<file path="src/rtl/reorder_buffer.sv">
// Circular reorder buffer: allocates tags at dispatch, captures CDB results,
// retires in program order and raises a one-cycle flush on a mispredicted branch.
module reorder_buffer #(
   parameter int TAG_W  = 5,
   parameter int DATA_W = 32
) (
   input  logic              clock,
   input  logic              reset,
   input  logic              disp_valid,
   input  logic              disp_rd_en,
   input  logic [4:0]        disp_rd_addr,
   output logic              disp_ready,
   output logic [TAG_W-1:0]  disp_tag,
   output logic              Wen_rst,
   output logic [4:0]        Waddr_rst,
   output logic [TAG_W-1:0]  Wdata_rst,
   input  logic              cdb_valid,
   input  logic [TAG_W-1:0]  cdb_tag,
   input  logic [DATA_W-1:0] cdb_data,
   input  logic              cdb_mispredict,
   input  logic [TAG_W-1:0]  rs_qtag,
   input  logic [TAG_W-1:0]  rt_qtag,
   output logic              rs_qready,
   output logic              rt_qready,
   output logic [DATA_W-1:0] rs_qdata,
   output logic [DATA_W-1:0] rt_qdata,
   output logic [TAG_W-1:0]  RB_tag_rst,
   output logic              RB_valid_rst,
   output logic              commit_wen,
   output logic [4:0]        commit_addr,
   output logic [DATA_W-1:0] commit_data,
   output logic              flush
);
   localparam int DEPTH = 2 ** TAG_W;

   logic [DEPTH-1:0]  busy;
   logic [DEPTH-1:0]  done;
   logic [DEPTH-1:0]  misp;
   logic [DEPTH-1:0]  rd_en;
   logic [4:0]        rd_addr_mem [DEPTH];
   logic [DATA_W-1:0] data_mem [DEPTH];

   logic [TAG_W-1:0]  head;
   logic [TAG_W-1:0]  tail;
   logic [TAG_W:0]    count;

   logic do_disp;
   logic do_cpl;
   logic do_commit;
   logic rs_hit;
   logic rt_hit;

   // count never exceeds DEPTH, so its top bit alone marks a full buffer.
   assign disp_ready = ~count[TAG_W] & ~flush;
   assign disp_tag   = tail;
   assign do_disp    = disp_valid & disp_ready;
   assign Wen_rst    = do_disp & disp_rd_en;
   assign Waddr_rst  = disp_rd_addr;
   assign Wdata_rst  = tail;

   assign do_cpl    = ~flush & cdb_valid & busy[cdb_tag] & ~done[cdb_tag];
   assign do_commit = ~flush & (count != '0) & busy[head] & done[head];

   // Operand query forwards a same-cycle CDB broadcast to a pending entry.
   assign rs_hit    = cdb_valid & (cdb_tag == rs_qtag) & busy[rs_qtag];
   assign rt_hit    = cdb_valid & (cdb_tag == rt_qtag) & busy[rt_qtag];
   assign rs_qready = (busy[rs_qtag] & done[rs_qtag]) | rs_hit;
   assign rt_qready = (busy[rt_qtag] & done[rt_qtag]) | rt_hit;
   assign rs_qdata  = rs_hit ? cdb_data : data_mem[rs_qtag];
   assign rt_qdata  = rt_hit ? cdb_data : data_mem[rt_qtag];

   always_ff @(posedge clock) begin
      if (reset) begin
         busy         <= '0;
         done         <= '0;
         head         <= '0;
         tail         <= '0;
         count        <= '0;
         RB_tag_rst   <= '0;
         RB_valid_rst <= 1'b0;
         commit_wen   <= 1'b0;
         commit_addr  <= '0;
         commit_data  <= '0;
         flush        <= 1'b0;
      end else begin
         RB_valid_rst <= 1'b0;
         commit_wen   <= 1'b0;
         flush        <= 1'b0;
         if (flush) begin
            busy  <= '0;
            head  <= '0;
            tail  <= '0;
            count <= '0;
         end else begin
            if (do_disp) begin
               busy[tail]        <= 1'b1;
               done[tail]        <= 1'b0;
               rd_en[tail]       <= disp_rd_en;
               rd_addr_mem[tail] <= disp_rd_addr;
               tail              <= tail + 1'b1;
            end
            if (do_cpl) begin
               done[cdb_tag]     <= 1'b1;
               data_mem[cdb_tag] <= cdb_data;
               misp[cdb_tag]     <= cdb_mispredict;
            end
            if (do_commit) begin
               busy[head]   <= 1'b0;
               head         <= head + 1'b1;
               RB_tag_rst   <= head;
               RB_valid_rst <= rd_en[head];
               commit_wen   <= rd_en[head];
               commit_addr  <= rd_addr_mem[head];
               commit_data  <= data_mem[head];
               flush        <= misp[head];
            end
            if (do_disp && !do_commit)
               count <= count + 1'b1;
            else if (!do_disp && do_commit)
               count <= count - 1'b1;
         end
      end
   end
endmodule

</file>
<file path="config.mk">
export PLATFORM = asap7
export DESIGN_NAME = reorder_buffer
export DESIGN_NICKNAME = d
export VERILOG_FILES = /design/src/rtl/reorder_buffer.sv
export SDC_FILE = /design/constraint.sdc
export NUM_CORES = 2
export LEC_CHECK = 0
export ABC_AREA = 1
export ABC_CLOCK_PERIOD_IN_PS = 670
export BUFFER_PORTS_ARGS = -buffer_cell BUFx2_ASAP7_75t_R
export CAP_MARGIN = 20
export CORE_ASPECT_RATIO = 1.25
export CORE_MARGIN = 3
export CORE_UTILIZATION = 64
export CORNER = TC
export CTS_CLUSTER_DIAMETER = 40
export DETAILED_ROUTE_END_ITERATION = 10
export PLACE_DENSITY = 0.83
export REMOVE_ABC_BUFFERS = 1
export SLEW_MARGIN = 10
export SYNTH_ARGS = -nofsm -noshare
export SYNTH_HDL_FRONTEND = slang
export SYNTH_SLANG_ARGS = --single-unit
</file>
<file path="constraint.sdc">
# times in ps, capacitances in fF
create_clock -name clock -period 670 [get_ports clock]
set_input_delay 134 -clock clock [delete_from_list [all_inputs] [get_ports clock]]
set_output_delay 134 -clock clock [all_outputs]
set_load 5 [all_outputs]
</file>
## Word-level counts from Yosys, hierarchy flattened

Memory sizes are Yosys's and may differ from the RTL's. A register that Yosys moved wholly into a read port is not among the register bits.
Cells that the tools add are included.

- Reductions and logical operators: 14
- Bitwise gates (word level): 28
- $add $sub $neg: 4
- Mux-type cells: 48
- Equal/unequal tests: 2
- Order comparisons: 8

Operators with widths:

| cell | number |
|---|---|
| $mux W32 | 10 |
| $and A32 B32 Y32 | 2 |
| $bwmux W32 | 2 |
| $not A32 Y32 | 2 |
| $or A32 B32 Y32 | 2 |
| $bmux W1 S5 | 10 |
| $lt A5 B6 Y1 const B | 5 |
| $mux W1 | 21 |
| $and A1 B1 Y1 | 15 |
| $demux W1 S5 | 3 |
| $ge A5 B1 Y1 const B | 3 |
| $mux W6 | 2 |
| $add A5 B1 Y5 const B | 2 |
| $eq A5 B5 Y1 | 2 |
| $add A6 B1 Y6 const B | 1 |
| $reduce_and A3 Y1 | 2 |
| $reduce_bool A6 Y1 | 1 |
| $sub A6 B1 Y6 const B | 1 |
| $logic_and A1 B1 Y1 | 5 |
| $not A1 Y1 | 5 |
| $reduce_or A3 Y1 | 1 |
| $logic_not A1 Y1 | 2 |
| $or A1 B1 Y1 | 2 |
| $reduce_and A2 Y1 | 1 |
| 2 further kinds | 2 |

- Memories kept: 2
- Bits in registers: 151
- Word-level logic and storage cells: 116
- Bits in writable memories: 1,184
- Output and inout bits: 128
- Input bits: 58

Memories:

| name | depth | bits a word | read ports | clocked after Yosys merged registers in | write ports | line | RTL |
|---|---|---|---|---|---|---|---|
| data_mem | 32 | 32 | 3 | 1 | 1 | 41 | `logic [DATA_W-1:0] data_mem [DEPTH];` |
| rd_addr_mem | 32 | 5 | 1 | 1 | 1 | 40 | `logic [4:0] rd_addr_mem [DEPTH];` |

## Longest topological paths before layout

- Depth in word-level cells: 11
- Gate-level depth with buffers: 16
- Mapped depth without buffers: 14

## Worst setup path before layout

OpenSTA, ideal clock, no wires.

- Kind: input port to output port
- Start point: input port rt_qtag[0]
- End point: output port rt_qdata[3]
- Buffers on the path: 5
- Data required time: 536.0 ps
- Arrival time: 486.7 ps
- Path slack: 49.3 ps
- Stages: 12
- Cell sequence: BUFx2 INVx1 BUFx2 BUFx2 BUFx2 BUFx2 NAND2x1 AO32x1 OA21x2 OR3x1 AO21x1 AND2x2

- Longest elaborated chain between the ends: 4
- Elaborated cells between the ends (all ways): 7
- Those cells by class: 1 x eq/ne; 3 x mux; 2 x bitwise; 1 x memory

Ends and longest elaborated chain:

| what | line | RTL |
|---|---|---|
| start: declaration | 22 | `input logic [TAG_W-1:0] rt_qtag,` |
| $bmux W1 S5 or $eq A5 B5 Y1 (tied branches) | 66 | `assign rt_hit = cdb_valid & (cdb_tag == rt_qtag) & busy[rt_qtag];` |
| $mux W1 (implied by the code) or $and A1 B1 Y1 (tied branches) | 66 |  |
| $and A1 B1 Y1 | 66 |  |
| $mux W32 (*) | 70 | `assign rt_qdata = rt_hit ? cdb_data : data_mem[rt_qtag];` |
| end: declaration | 26 | `output logic [DATA_W-1:0] rt_qdata,` |

Mark *: on every way between the ends. The rest lies on a longest branch, timed or not. The select of a mux whose other input is x is not followed.

## Worst setup path in the final report

- Start point: input port rt_qtag[0]
- End point: output port rt_qdata[9]

The elaborated chain is that of the path after synthesis.

==> results.ini <==
[drt]
drt_iter0_drc=3261
routed_wl_um=47600
m2_length_um=11000
avgRoutedWirePerCell_um=4.04
wl_m4_um=10000
drt.antenna.violating_nets=0
vias_per_cell=10.0
vias=118000
dr.pass1.iters=5
drcViolationCount=0
wl_m3_um=22100

[timing]
grt_setup_unrepaired=true
finalHoldViolCount=0
relSlewSlack=-0.0833
maxSlewViolCount=25
fmax_mhz=1410
period_needed_ps=711
worst_pin_slew_ps=347
layout_setup_ws_ps=-41.2
finalCritPeriodShare=1.06
setup_viol=34
skew_ps=11.7

[pwr]
ir_drop_mv=2.95
leakage_uw=1.34
power.density_nw_per_um2=4010
power_uw=5640

[yosys]
ys_types=42
seq_area_frac_synth=0.289
ys_ff_latch=1372
synthesis.area_um2=1380
post_synth_inst_count=11800
synth.area.top_cells=DFFHQNx1 (29%), OAI21x1 (19%), NAND2x1 (9.2%), AO21x1 (7.0%), OA21x2 (6.3%)
ys.warnings.count=1
yosysTopAreaCellShare=0.289
yosysMostFrequentCell=OAI21x1
synth_top_area_cell=DFFHQNx1
async_flop_share=0
yosys-top-cells-count=OAI21x1 (2267), NAND2x1 (1452), INVx1 (1405), DFFHQNx1 (1372), AO21x1 (1101)
synth.avg_cell_area_um2=0.118
ys.flop_type=DFFHQNx1

[floorplan]
initial_core_util=0.646
fp.dieH_um=58.0
core_area_um2=2140
io_pins=186
rows=191
die_w_um=47.6
die_area_um2=2760

[place]
dp_hpwl_um=28500
place.gp.congestion=0.645
io_buffers=185

[hold_path]
hold_class=flop to flop

[global_route]
gr-total-overflow=0
top_usage_layer=M3
grt_pass1_vias=103000
grt_pass1_wl_um=65900
use_m3=0.394
gr-usage-all-layers=0.197
grt_max_degree=153
grt_util_m2=0.374
use_m4=0.0897

[setup_path]
r2r_start=head[0]$_SDFFE_PP0P_
worstSetupStartpoint=rt_qtag[0]
critPathRequiredTime_ps=536
critPathCapture=rt_qdata[9]
start_kind=input port
crit_fanout=63
r2r_end=commit_data[20]$_SDFFE_PP0P_
crit_type=input port to output port
r2r_slack_ps=100
end_kind=output port
crit_arrival_ps=577
rr_worst_depth=10

[clock_tree]
cts_hold_buf=0
cts_made_buffers=73
path_clk_slew_ps=16
cts_max_path_buffers=3
cts.sinks=1372
insertion_delay_ps=104
cts-root-buf=BUFx16f
htreeDepth=3
cts_tree=done

[layout]
fin_nets=11300
area_growth_pct=1.49
num-fill-cells=10500
post_route_cells_drive_above_1_share=0.164
post-route-util=0.655
insertedDiodeCount=0

[status]
outcome=finished with violations
violations=slew limit, setup timing

[job]
cap_violations=0

[cell usage in the layout, fill, tap and decap left out, drive strengths merged, types with 3 or more instances in the layout]
cell type | Yosys | final
OR3 | 110 | 110
OA22 | 11 | 11
OA211 | 35 | 35
NAND2 | 1473 | 1473
OAI21 | 2267 | 2267
XOR2 | 10 | 10
NAND3 | 34 | 34
NOR2 | 355 | 355
OA21 | 856 | 856
OAI22 | 30 | 30
AO22 | 474 | 474
INV | 1418 | 1431
AND3 | 186 | 186
OR4 | 15 | 15
AND4 | 13 | 13
AO221 | 160 | 160
DFFHQN | 1372 | 1372
AOI22 | 54 | 54
AOI221 | 3 | 3
AOI21 | 87 | 87
OR2 | 9 | 9
AND2 | 78 | 78
AO21 | 1101 | 1101
AO32 | 372 | 372
AOI211 | 26 | 26
BUF | 1209 | 723
[final cells by class]
type                            count  area [um2]  share of cell area
Multi-Input combinational cell   7764         819               0.583
Sequential cell                  1372         400               0.285
Timing Repair Buffer              605        65.9              0.0469
Inverter                         1418        63.3              0.0450
Clock buffer                      118        41.2              0.0293
Tap cell                          478        13.9             0.00992
Clock inverter                     15        1.87             0.00133
[metal layers]
metal / vias to the layer above / share of wire
M7: - / 0.0047
M6: 67 / 0.0037
M5: 184 / 0.085
M4: 2810 / 0.21
M3: 14600 / 0.46
M2: 61100 / 0.23
M1: 39200 / -
[stage by stage]
step / instances / setup slack [ps] / hold WS, ps / instance area (um2) / TNS [ps]
finish: 11800 / -41.2 / 58.2 / 1410 / -342
global route: 11800 / -14.7 / 60.8 / 1410 / -50.6
CTS: 11800 / 0.712 / 59.2 / 1400 / 0
detailed placement: 11600 / -13.4 / 58.2 / 1360 / -16.9
global placement: 11600 / -1.57 / 58.8 / 1360 / -1.57
floorplan: 10600 / -2725 / 55.8 / 1280 / -774451
[how the worst min path moves through the flow]
stage | startpoint | to | slack, ps | cells after the start
5_1_grt | commit_data[22]$_SDFFE_PP0P_ | commit_data[22]$_SDFFE_PP0P_ | 61 | 1
2_1_floorplan | commit_addr[3]$_SDFFE_PP0P_ | commit_addr[3]$_SDFFE_PP0P_ | 56 | 1
6_report | commit_data[22]$_SDFFE_PP0P_ | commit_data[22]$_SDFFE_PP0P_ | 58 | 1
4_1_cts | commit_data[22]$_SDFFE_PP0P_ | commit_data[22]$_SDFFE_PP0P_ | 59 | 1
3_3_place_gp | commit_data[22]$_SDFFE_PP0P_ | commit_data[22]$_SDFFE_PP0P_ | 59 | 1
3_5_place_dp | commit_addr[4]$_SDFFE_PP0P_ | commit_addr[4]$_SDFFE_PP0P_ | 58 | 1
[power breakdown]
group	switching [uW]	total (uW)	internal [uW]
Sequential	19.0	2490	2470
Combinational	523	844	320
Clock	921	2300	1380
Total	1460	5640	4170
[timing repair]
action / 4_1_cts / 5_1_grt
resized for setup: 2 / 19
setup endpoints to repair: 2 / 18
pin swaps: 1 / 3
setup buffers: 0 / 2
[sequential cells by signal (all words and copies together), names as in the netlist, 6 cells and up]
| name | count |
|---|---|
| misp | 32 |
| commit_data | 32 |
| count | 6 |
| rd_en | 32 |
| busy | 32 |
| data_mem | 1024 |
| rd_addr_mem | 160 |
| done | 32 |
[logic make-up (layout without fill, tap and decap cells)]
kind of cell | Yosys count | after routing | share of synthesized area
compound gates | 5476 | 5476 | 0.441
xor+xnor | 11 | 11 | 0.00127
fa+ha+maj | 2 | 2 | 0.000190
buf+inv | 2627 | 2156 | 0.120
flops | 1372 | 1372 | 0.289
simple gates | 2275 | 2275 | 0.149
[critical path, stage by stage]
cell	delay, ps
BUFx8	25
BUFx6f	38
BUFx10	40
AO21x1	43
AO21x1	17
AND3x1	27
NOR2x1	12
OA21x2	23
OR3x1	30
AO21x1	30
AND2x2	25
BUFx2	26
Note: power is estimated with default switching activity, not from simulation.
